<file path="src/rtl/friet_ae_arb_pkg.sv">
// friet_ae_arb_pkg: shared state encoding and widths for the Friet AE stream arbiter.
package friet_ae_arb_pkg;
    typedef enum logic [1:0] {IDLE = 2'd0, FWD = 2'd1, DRAIN = 2'd2} arb_state_e;
    localparam int LEN_W_DEFAULT = 16;
    localparam int STATS_W = 16;
endpackage

</file>
<file path="src/rtl/friet_rr_arbiter.sv">
// friet_rr_arbiter: combinational round-robin pick of the first request at or after ptr.
module friet_rr_arbiter #(
    parameter int N = 2,
    parameter int IW = $clog2(N)
) (
    input  logic [N-1:0]  req,
    input  logic [IW-1:0] ptr,
    output logic [N-1:0]  gnt,
    output logic [IW-1:0] idx
);
    always_comb begin
        idx = '0;
        for (int k = N - 1; k >= 0; k--)
            if (req[IW'((int'(ptr) + k) % N)]) idx = IW'((int'(ptr) + k) % N);
        gnt = |req ? N'(1) << idx : '0;
    end
endmodule

</file>
<file path="src/rtl/friet_ae_stream_arbiter.sv">
// friet_ae_stream_arbiter: round-robin transaction arbiter sharing one Friet AE 8-bit core.
// Define FRIET_ARB_STATS_EN to add per-requester completed-transaction counters (txn_count).
module friet_ae_stream_arbiter
    import friet_ae_arb_pkg::*;
#(
    parameter int NUM_REQ = 2,
    parameter int LEN_W   = LEN_W_DEFAULT
) (
    input  logic                     clk,
    input  logic                     arstn,
    input  logic [NUM_REQ*8-1:0]     req_din,
    input  logic [NUM_REQ-1:0]       req_din_valid,
    input  logic [NUM_REQ-1:0]       req_din_last,
    output logic [NUM_REQ-1:0]       req_din_ready,
    input  logic [NUM_REQ*LEN_W-1:0] req_rsp_len,
    output logic [7:0]               req_dout,
    output logic [NUM_REQ-1:0]       req_dout_valid,
    input  logic [NUM_REQ-1:0]       req_dout_ready,
    output logic [7:0]               core_din,
    output logic                     core_din_valid,
    input  logic                     core_din_ready,
    input  logic [7:0]               core_dout,
    input  logic                     core_dout_valid,
    output logic                     core_dout_ready,
    output logic [NUM_REQ-1:0]       grant,
    output logic                     busy,
    output logic                     err_stray_dout
`ifdef FRIET_ARB_STATS_EN
    ,
    output logic [NUM_REQ*STATS_W-1:0] txn_count
`endif
);
    localparam int IW = $clog2(NUM_REQ);

    arb_state_e         state_q, state_d;
    logic [NUM_REQ-1:0] grant_q, grant_d, arb_gnt;
    logic [IW-1:0]      gidx_q, gidx_d, rr_ptr_q, rr_ptr_d, arb_idx;
    logic [LEN_W-1:0]   rsp_cnt_q, rsp_cnt_d, cnt_dec;
    logic               err_q, err_d, in_open, out_open, in_last, done;

    friet_rr_arbiter #(.N(NUM_REQ), .IW(IW)) u_rr (
        .req(req_din_valid), .ptr(rr_ptr_q), .gnt(arb_gnt), .idx(arb_idx)
    );

    always_comb begin
        in_open         = state_q == FWD;
        out_open        = state_q == FWD || state_q == DRAIN;
        core_din        = req_din[gidx_q*8 +: 8];
        core_din_valid  = in_open & req_din_valid[gidx_q];
        req_din_ready   = (in_open & core_din_ready) ? grant_q : '0;
        req_dout        = core_dout;
        req_dout_valid  = (out_open & core_dout_valid) ? grant_q : '0;
        core_dout_ready = out_open & req_dout_ready[gidx_q];
        in_last         = core_din_valid & core_din_ready & req_din_last[gidx_q];
        // The core emits beats regardless of ready, so count every valid beat.
        cnt_dec         = (core_dout_valid && rsp_cnt_q != '0) ? rsp_cnt_q - 1'b1 : rsp_cnt_q;
        done            = cnt_dec == '0 && ((in_open && in_last) || state_q == DRAIN);
        err_d           = err_q | (core_dout_valid & (!out_open | (in_open & rsp_cnt_q == '0)));
        state_d         = state_q;
        grant_d         = grant_q;
        gidx_d          = gidx_q;
        rr_ptr_d        = rr_ptr_q;
        rsp_cnt_d       = out_open ? cnt_dec : rsp_cnt_q;
        if (state_q == IDLE && |req_din_valid) begin
            state_d   = FWD;
            grant_d   = arb_gnt;
            gidx_d    = arb_idx;
            rsp_cnt_d = req_rsp_len[arb_idx*LEN_W +: LEN_W];
            rr_ptr_d  = (arb_idx == IW'(NUM_REQ - 1)) ? '0 : arb_idx + 1'b1;
        end else if (done) begin
            state_d = IDLE;
            grant_d = '0;
        end else if (in_open && in_last) begin
            state_d = DRAIN;
        end
    end

    always_ff @(posedge clk or negedge arstn) begin
        if (!arstn) begin
            state_q   <= IDLE;
            grant_q   <= '0;
            gidx_q    <= '0;
            rr_ptr_q  <= '0;
            rsp_cnt_q <= '0;
            err_q     <= 1'b0;
        end else begin
            state_q   <= state_d;
            grant_q   <= grant_d;
            gidx_q    <= gidx_d;
            rr_ptr_q  <= rr_ptr_d;
            rsp_cnt_q <= rsp_cnt_d;
            err_q     <= err_d;
        end
    end

    assign grant          = grant_q;
    assign busy           = state_q != IDLE;
    assign err_stray_dout = err_q;

`ifdef FRIET_ARB_STATS_EN
    logic [NUM_REQ*STATS_W-1:0] txn_count_q, txn_count_d;

    always_comb begin
        txn_count_d = txn_count_q;
        if (done) txn_count_d[gidx_q*STATS_W +: STATS_W] = txn_count_q[gidx_q*STATS_W +: STATS_W] + 1'b1;
    end

    always_ff @(posedge clk or negedge arstn) begin
        if (!arstn) txn_count_q <= '0;
        else txn_count_q <= txn_count_d;
    end

    assign txn_count = txn_count_q;
`endif
endmodule

</file>
<file path="config.mk">
export PLATFORM = asap7
export DESIGN_NAME = friet_ae_stream_arbiter
export DESIGN_NICKNAME = d
export VERILOG_FILES = /design/src/rtl/friet_ae_arb_pkg.sv /design/src/rtl/friet_rr_arbiter.sv /design/src/rtl/friet_ae_stream_arbiter.sv
export SDC_FILE = /design/constraint.sdc
export NUM_CORES = 1
export LEC_CHECK = 0
export BUFFER_PORTS_ARGS = -buffer_cell BUFx3_ASAP7_75t_R
export CAP_MARGIN = 20
export CORE_ASPECT_RATIO = 0.6
export CORE_UTILIZATION = 50
export CORNER = WC
export CTS_CLUSTER_DIAMETER = 40
export CTS_CLUSTER_SIZE = 20
export DETAILED_ROUTE_END_ITERATION = 8
export PLACE_DENSITY = 0.89
export SLEW_MARGIN = 20
export SYNTH_ARGS = -nofsm -noshare
export SYNTH_HDL_FRONTEND = slang
export SYNTH_SLANG_ARGS = --single-unit
</file>
<file path="constraint.sdc">
# times in ps, capacitances in fF
create_clock -name clk -period 580 [get_ports clk]
set_input_delay 58 -clock clk [delete_from_list [all_inputs] [get_ports clk]]
set_output_delay 58 -clock clk [all_outputs]
set_load 2 [all_outputs]
</file>
==> run metrics, run 1 <==
worst min-delay path class=in2async; First DRT Iteration DRCs=83; row count=22; total track usage=0.0969; CP Capture Type=flop; postcts setup bufs=0; synthesized area=~32 sq um; Yosys reg bits=23; switch share=0.414; GRT overflow=0; final core utilization=0.650; YS warnings=1; ranking of synthesized cells by area=DFFASRHQNx1 28%, AO21x1 7.5%, AND2x2 6.9%; final net count=slightly above 400; # DRC=0; via/cell ratio=between 7 and 8; number of distinct library cells after synthesis=38; Detailed Route WL=just over 800 um; via count=roughly 2.9k; TritonCTS Buffers=3; worst-margin pin slew=approximately 150 ps; Tmin final=around 550 ps; setup TNS=0 ps; share of cells above drive strength 1=0.448; diode count=0; Worst VDD drop=3.70 mV; placed insts=roughly 380; most common cell after layout, fill and taps aside=BUFx3; clock buffer depth=2; run status=complete, no violations; Hold Vio Cnt, Final=0; die area=about 100 sq um; cell taking the most area after synthesis=DFFASRHQNx1; Initial Util=0.522; Clk Latency, worst-skew pair=approximately 76 ps; Port Buffers=75; syn_area_per_cell=0.123 sq um; Synth Instances=257; max-cap viol count=0; Core Footprint=between 60 and 70 sq um; Final Instance Count excl. Fillers=approximately 390; Worst EP arrival=627 ps; vias in the first global route=2,667; Sw Pwr=around 0.11 mW; IO Count=92; Post-DP HPWL=639 um; largest net degree at the start of global routing=24; Seq/Total Area, Yosys=0.276; slew margin rel.=0.534; most frequent cells in the layout=75 x BUFx3, 27 x INVx1, 27 x AO21x1; die height=between 8 and 9 um; RSZ-0062 raised after global routing=false; area delta synth->final=24.6%; post-route clock period utilization=0.949; Gate power share=0.664; Initial DRT Pass Iterations=4; wire length per cell=2.08 um; DRT antenna net count=0; clk root buf=BUFx2; P per Cell Area=between 6000 and 7000 nW/um^2; Internal=~0.16 mW; clock-pin slew on the worst setup and hold paths=about 65 ps; Design Area, Final=roughly 40 sq um; Cell Area, Placed=between 30 and 40 sq um; die width=~12 um; Max Clock Skew=roughly 8.9 ps; Clock Power Share=0.064; Clock H-tree levels=1; FMAX=1.82 GHz; routability cong.=between 0.5 and 0.6; Final Slew Violations=0; Setup crit start kind=flop; # setup viols final=0; Flop pwr share=0.272; Sink Count=23; leakage=443 nW; first-pass GRT wire length=~1.3 mm; area share of the largest cell type after synthesis=0.276; Setup Crit Path Kind=reg2reg; CP max FO=10; CP required=656 ps; CTS tree=built
## kinds of logic after synthesis
| family | synth area share |
|---|---|
| flip-flops | 0.276 |
| XOR/XNOR | 0.0106 |
| AO/OA/AOI/OAI | 0.334 |
| buffers and inverters | 0.111 |
| AND/OR/NAND/NOR | 0.267 |
| other | 0.00138 |
## synth_stat cells, drive strengths merged
| cell type | n |
|---|---|
| OR2 | 2 |
| AO221 | 15 |
| NAND3 | 3 |
| NAND2 | 12 |
| AND5 | 3 |
| OA22 | 5 |
| OR3 | 5 |
| OAI21 | 2 |
| AO21 | 27 |
| AO22 | 1 |
| OAI22 | 2 |
| XOR2 | 1 |
| DFFASRHQN | 23 |
| AND2 | 25 |
| TIEHI | 1 |
| BUF | 27 |
| AOI22 | 3 |
| AOI221 | 2 |
| AND3 | 16 |
| NOR3 | 1 |
| OA211 | 2 |
| NOR2 | 6 |
| AND4 | 9 |
| INV | 27 |
| AOI211 | 2 |
| OA21 | 21 |
| XNOR2 | 1 |
| OR5 | 2 |
| AOI21 | 7 |
| OR4 | 2 |
| AO32 | 2 |
## cell type report
type	instances	area, sq um
clock buffer	4	0.292
fill	339	21.2
inverter	27	1.18
multi-input combinational	179	19.4
sequential	23	8.72
tap	44	1.28
tie	23	1.01
timing repair buffer	88	7.51
## layer usage
layer,share of wire,wire length [um],global-route usage
M2,0.35,286,0.240
M6,0.0012,1,0
M5,0.051,41,0.0295
M4,0.17,140,0.0419
M7,0,0,0
M3,0.42,338,0.166
## what timing repair did
action                                 4_1_cts  5_1_grt
setup endpoints to repair                    0        4
hold buffers                                 1        0
gates resized for setup                      0        1
endpoints found under the hold margin       23        0
## worst max-delay path, cell delays in order, from the launching register on
cell and delay (ps):
DFFASRHQNx1 122, AND3x1 108, NAND2x1 47, OR5x1 85
AO22x1 45, OR5x1 78, OA211x2 65
## path summary, 6_finish.rpt
path,slack [ps],cells after the start,start,to
worst max register to register,30,6,rsp_cnt_q[6],grant[0]
max in group asynchronous,542,2,arstn,rsp_cnt_q[13]
min in group clk,7,3,req_rsp_len[24],rsp_cnt_q[8]
worst min register to register,85,1,rr_ptr_q,rr_ptr_q
worst min-delay path,0.4,2,arstn,grant[0]
worst max-delay path,30,6,rsp_cnt_q[6],grant[0]
## flip-flops by register name, indices dropped and copies added, names as in the netlist
signal	cells
rsp_cnt_q	16
grant	2
state_q	2
err_stray_dout	1
gidx_q	1
rr_ptr_q	1
## stage by stage
| step | hold slack [ps] | total power, mW | setup slack, ps |
|---|---|---|---|
| floorplan | 29.8 | 0.217 | 63.5 |
| global placement | 77.0 | 0.246 | 20.9 |
| detailed placement | 77.5 | 0.249 | 10.3 |
| CTS | 3.24 | 0.265 | 7.15 |
| global route | 1.38 | 0.276 | 18.5 |
| finish | 0.357 | 0.266 | 29.6 |
## power groups by stage
| stage | logic, mW | registers [mW] | clock network [mW] |
|---|---|---|---|
| 6_report | 0.177 | 0.0725 | 0.0171 |
| 5_1_grt | 0.185 | 0.0734 | 0.0184 |
| 4_1_cts | 0.176 | 0.0721 | 0.0173 |
| 3_5_place_dp | 0.176 | 0.0731 | 0 |
| 3_3_place_gp | 0.173 | 0.0730 | 0 |
| 2_1_floorplan | 0.148 | 0.0687 | 0 |
Note: power is estimated with default switching activity, not from simulation.
==> run 2, diff against run 1 <==
ABC_AREA = 1   (was default)
PLACE_DENSITY = 0.88   (was 0.89)
==> run 2 against run 1 <==
Sequential cell count stayed put. Clock power barely moved. Synthesized cell count increased by 5.4%. Combinational power shrank 36%. Design area is 6.4% higher. Sequential power is 29% lower. Fmax decreased by 0.55%. Synthesized area is 4.1% higher.
==> run metrics, run 2 <==
run status=complete, no violations; ranking of synthesized cells by area=DFFASRHQNx1 26%, NOR2x1 9.6%, NAND2x1 7.2%; Setup Crit Path Kind=reg2reg; area delta synth->final=27.3%; Top delay family on crit path=simple AND/OR/NAND/NOR gates; Seq/Total Area, Yosys=0.265; diode count=0; GRT overflow=0; Worst VDD drop=approximately 3.5 mV; most frequent cells in the layout=75 x BUFx3, 36 x INVx1, 36 x NOR2x1; Post-DP HPWL=roughly 700 um; worst-margin pin slew=slightly below 200 ps; largest net degree at the start of global routing=24; final net count=440; Worst path slowest cell=DFFASRHQNx1; share of cells above drive strength 1=0.389; total power draw=roughly 0.18 mW; setup TNS=0 ps; most common cell after layout, fill and taps aside=BUFx3; Tmin final=around 550 ps; worst path bufs/invs=1; simple-gate portion of the synthesized area=0.340; CTS tree=built; CP max FO=11; First DRT Iteration DRCs=114; adder-cell share of the synthesized area=0; TritonCTS Buffers=3; # DRC=0; critical path's most frequent cell=OAI21x1; Clock H-tree levels=1; slew margin rel.=0.388; Core Footprint=61.9 sq um; Clk Latency, worst-skew pair=74 ps; FMAX=1.81 GHz; Detailed Route WL=828 um; Sink Count=23; Worst EP arrival=around 600 ps; leading cell types by count after synthesis=36 x INVx1, 36 x NOR2x1, 27 x NAND2x1; cell taking the most area after synthesis=DFFASRHQNx1; worst min-delay path class=in2async; post-route clock period utilization=0.954; synthesized area=32.9 sq um; total track usage=0.101; # setup viols final=0; clk root buf=BUFx2; via/cell ratio=approximately 6.9; post-synthesis xor/xnor area fraction=0.0345; asr flop ratio synth=1.00; die area=approximately 100 sq um; max FFs per register=16; row count=22; die height=8.29 um; YS warnings=1; RSZ-0062 raised after global routing=false; Yosys reg bits=23; Initial Util=0.532; via count=roughly 2.9k; IO Count=around 90; CP Capture Type=flop; CTS resizes=0; area share of the largest cell type after synthesis=0.265; Compound-Gate Fraction of Synth Area=0.265; DRT antenna net count=0; wire length per cell=between 1.5 and 2 um; Max stage delay on crit path=123 ps; Reg with most FFs=rsp_cnt_q; first-pass GRT wire length=1.31 mm; routability cong.=about 0.57; Synth Instances=around 270; Hold Vio Cnt, Final=0; Fill cells=333; die width=12.5 um; CP required=roughly 630 ps; Initial DRT Pass Iterations=4; Max Clock Skew=slightly below 8 ps; Main synth FF type=DFFASRHQNx1; vias in the first global route=roughly 2.7k; max-cap viol count=0; P per Cell Area=approximately 4300 nW/um^2; placed insts=a little over 400; syn_area_per_cell=0.122 sq um; number of distinct library cells after synthesis=31; leakage=just under 500 nW; final core utilization=0.677; Port Buffers=75; Final Instance Count excl. Fillers=417; clock-pin slew on the worst setup and hold paths=roughly 64 ps; Final Slew Violations=0; clock buffer depth=2; CP cell instances=NAND2x2, NOR2x2, NAND2x2, OAI21x1, BUFx2, NAND2x2, OAI21x1, NAND2x1, NOR2x1, NAND3x1, OAI21x1, OAI21x1; Setup crit start kind=flop; Hold WS=3.15 ps; largest family of logic cells by synthesized area=simple AND/OR/NAND/NOR gates
==> run 2: kinds of logic after synthesis <==
kind of cell | count (synthesis)
other | 1
AND/OR/NAND/NOR | 113
XOR/XNOR | 7
flip-flops | 23
buffers and inverters | 54
AO/OA/AOI/OAI | 73
==> run 2: layout make-up <==
cell class | instances | area (sq um) | share of cell area
Multi-Input combinational cell | 193 | 21.0 | 0.502
Tap cell | 44 | 1.28 | 0.0306
Inverter | 36 | 1.57 | 0.0376
Clock buffer | 4 | 0.292 | 0.00695
Tie cell | 23 | 1.01 | 0.0240
Timing Repair Buffer | 94 | 8.02 | 0.191
Sequential cell | 23 | 8.72 | 0.208
==> run 2: routing by layer <==
metal | up-vias | wire length (um) | GRT usage | part of all wire
M1 | 1074 | - | - | -
M2 | 1490 | 298 | 0.248 | 0.36
M3 | 245 | 334 | 0.170 | 0.40
M4 | 73 | 136 | 0.0452 | 0.16
M5 | 2 | 59 | 0.0340 | 0.071
M6 | 0 | 0 | 0.000637 | 0
M7 | - | 0 | 0 | 0
==> run 2: stage by stage <==
step	worst slack (ps)	area [sq um]
after floorplan	59.2	33.9
after global placement	46.8	41.4
after detailed placement	32.1	41.4
after CTS	22.9	41.8
after global routing	6.30	41.9
final	26.6	41.9
==> run 2: final timing paths <==
check / start / end / slack, ps / depth (start not counted)
min reg2reg: rr_ptr_q / rr_ptr_q / 91 / 1
max reg2reg: rsp_cnt_q[0] / grant[1] / 27 / 12
min in group clk: req_rsp_len[20] / rsp_cnt_q[4] / 8 / 3
max in group asynchronous: arstn / rsp_cnt_q[6] / 537 / 2
min: arstn / rsp_cnt_q[3] / 3 / 2
max: rsp_cnt_q[0] / grant[1] / 27 / 12
==> run 2: power by group <==
group | internal, mW | leakage (nW) | total, mW | switching, mW
combinational | 0.0576 | 438 | 0.113 | 0.0551
clock | 0.00549 | 3.77 | 0.0171 | 0.0116
sequential | 0.0416 | 55.1 | 0.0512 | 0.00961
total | 0.105 | 496 | 0.182 | 0.0763
==> run 2: what timing repair did <==
| item | in CTS | in global routing |
|---|---|---|
| setup buffers | 0 | 2 |
| hold buffers | 1 | 0 |
| endpoints found under the hold margin | 23 | 0 |
| endpoints found under the setup margin | 0 | 2 |
==> run 3, diff against run 2 <==
clock period = 605 ps   (was 580 ps; I/O delays follow)
==> run 3 against run 2 <==
Design area decreased by 1.3%. Die area stayed put. Clock skew decreased by 0.097 ps. Largest power group unchanged. Hold slack gained 3.5 ps.
==> run metrics, run 3 (same netlist as run 2, synthesis figures left out) <==
Max stage delay on crit path=about 130 ps; TritonCTS Buffers=3; CP cell instances=NAND2x2, NOR2x2, NAND2x2, OAI21x1, BUFx2, AND2x2, OAI21x1, NOR2x1, NAND3x1, OAI21x1, OAI21x1; critical path's most frequent cell=OAI21x1; IO Count=a little over 90; area of the multi-input gates=21.0 sq um; Port Buffers=75; Max Clock Skew=between 7 and 8 ps; most frequent cells in the layout=75 x BUFx3, 36 x INVx1, 36 x NOR2x1; run status=complete, no violations; First DRT Iteration DRCs=42; GRT overflow=0; Design Area, Final=roughly 41 sq um; via count=2,870; Initial DRT Pass Iterations=4; final core utilization=0.669; clock-pin slew on the worst setup and hold paths=~63 ps; Clk Latency, worst-skew pair=about 75 ps; # DRC=0; Initial Util=0.532; postcts setup bufs=0; die area=103 sq um; Detailed Route WL=~840 um; Cell Area, Placed=40.9 sq um; Critical Path Start=rsp_cnt_q[0]; die width=between 10 and 15 um; Reg-to-Reg End=grant[1]; Core Footprint=slightly above 60 sq um; Worst Setup EP=grant[1]; origin of the critical flop-to-flop path=rsp_cnt_q[0]; most common cell after layout, fill and taps aside=BUFx3; worst min-delay path class=in2async; CP max FO=10; CTS tree=built; Reg2Reg Setup Slack=21 ps; worst-margin pin slew=slightly below 200 ps; Worst path slowest cell=DFFASRHQNx1; Worst EP arrival=630 ps; Tmin final=~600 ps; critical path depth=11; final net count=431; DRT antenna net count=0; wire length per cell=2.06 um; area delta synth->final=25.7%; Final WS setup=roughly 21 ps; Setup Crit Path Kind=reg2reg; total power draw=around 0.18 mW; P per Cell Area=around 4300 nW/um^2; Final Slew Violations=0; slew margin rel.=0.395; diode count=0; # setup viols final=0; share of cells above drive strength 1=0.374; Top delay family on crit path=simple AND/OR/NAND/NOR gates; max-cap viol count=0; post-route clock period utilization=0.965; Sink Count=23; clock buffer depth=2; max FFs per register=16; Reg area=8.72 sq um; via/cell ratio=about 7.0; vias in the first global route=between 2k and 3k; CP required=around 650 ps; first-pass GRT wire length=around 1.3 mm; routability cong.=between 0.5 and 0.6; largest net degree at the start of global routing=24; CP Capture Type=flop; leakage=between 400 and 500 nW; RSZ-0062 raised after global routing=false; Hold Vio Cnt, Final=0; Setup crit start kind=flop; Reg with most FFs=rsp_cnt_q; Post-DP HPWL=about 700 um; Clock H-tree levels=1; setup TNS=0 ps; clk root buf=BUFx2; die height=approximately 8.3 um; row count=22; FMAX=~1.7 GHz; worst path bufs/invs=1; Post-Place Worst Slack=around 30 ps; Fill cells=between 300 and 400; Worst VDD drop=around 2.9 mV; total track usage=0.101; Reg2Reg Depth=11
run 3: how the worst min path moves through the flow:
stage                endpoint  slack [ps]  depth (start not counted)
2_1_floorplan  err_stray_dout          32                          0
4_1_cts          rsp_cnt_q[4]           9                          3
6_report         rsp_cnt_q[1]           7                          2
3_3_place_gp    rsp_cnt_q[11]          80                          1
3_5_place_dp     rsp_cnt_q[1]          81                          1
5_1_grt          rsp_cnt_q[4]           6                          3
run 3: stage by stage:
stage               hold WS, ps  std cells
global route               5.56        408
floorplan                  32.3        293
finish                     6.65        408
global placement           80.2        403
detailed placement         80.6        403
CTS                        8.56        408
run 3: what timing repair did:
action / in CTS / in global routing
hold endpoints to repair: 23 / 0
hold buffers: 1 / 0
resized for setup: 0 / 0
run 3: report_power, final:
part | internal [mW] | switching (mW) | total (mW)
Sequential | 0.0399 | 0.0104 | 0.0503
Clock | 0.00946 | 0.0113 | 0.0208
Combinational | 0.0532 | 0.0515 | 0.105
Total | 0.103 | 0.0732 | 0.176
run 3: cell type report:
class,instances,share of cell area
Multi-Input combinational cell,193,0.508
Sequential cell,23,0.211
Timing Repair Buffer,85,0.178
Inverter,36,0.0380
Tap cell,44,0.0310
Tie cell,23,0.0243
Clock buffer,4,0.0102
run 3: layer usage:
metal  global-route usage  routed length [um]  vias up
M3                  0.185                 352      285
M1                      -                   -     1056
M5                 0.0357                  57        2
M7                      0                   0        -
M4                 0.0503                 150       77
M2                  0.226                 280     1450
M6               0.000637                   0        0
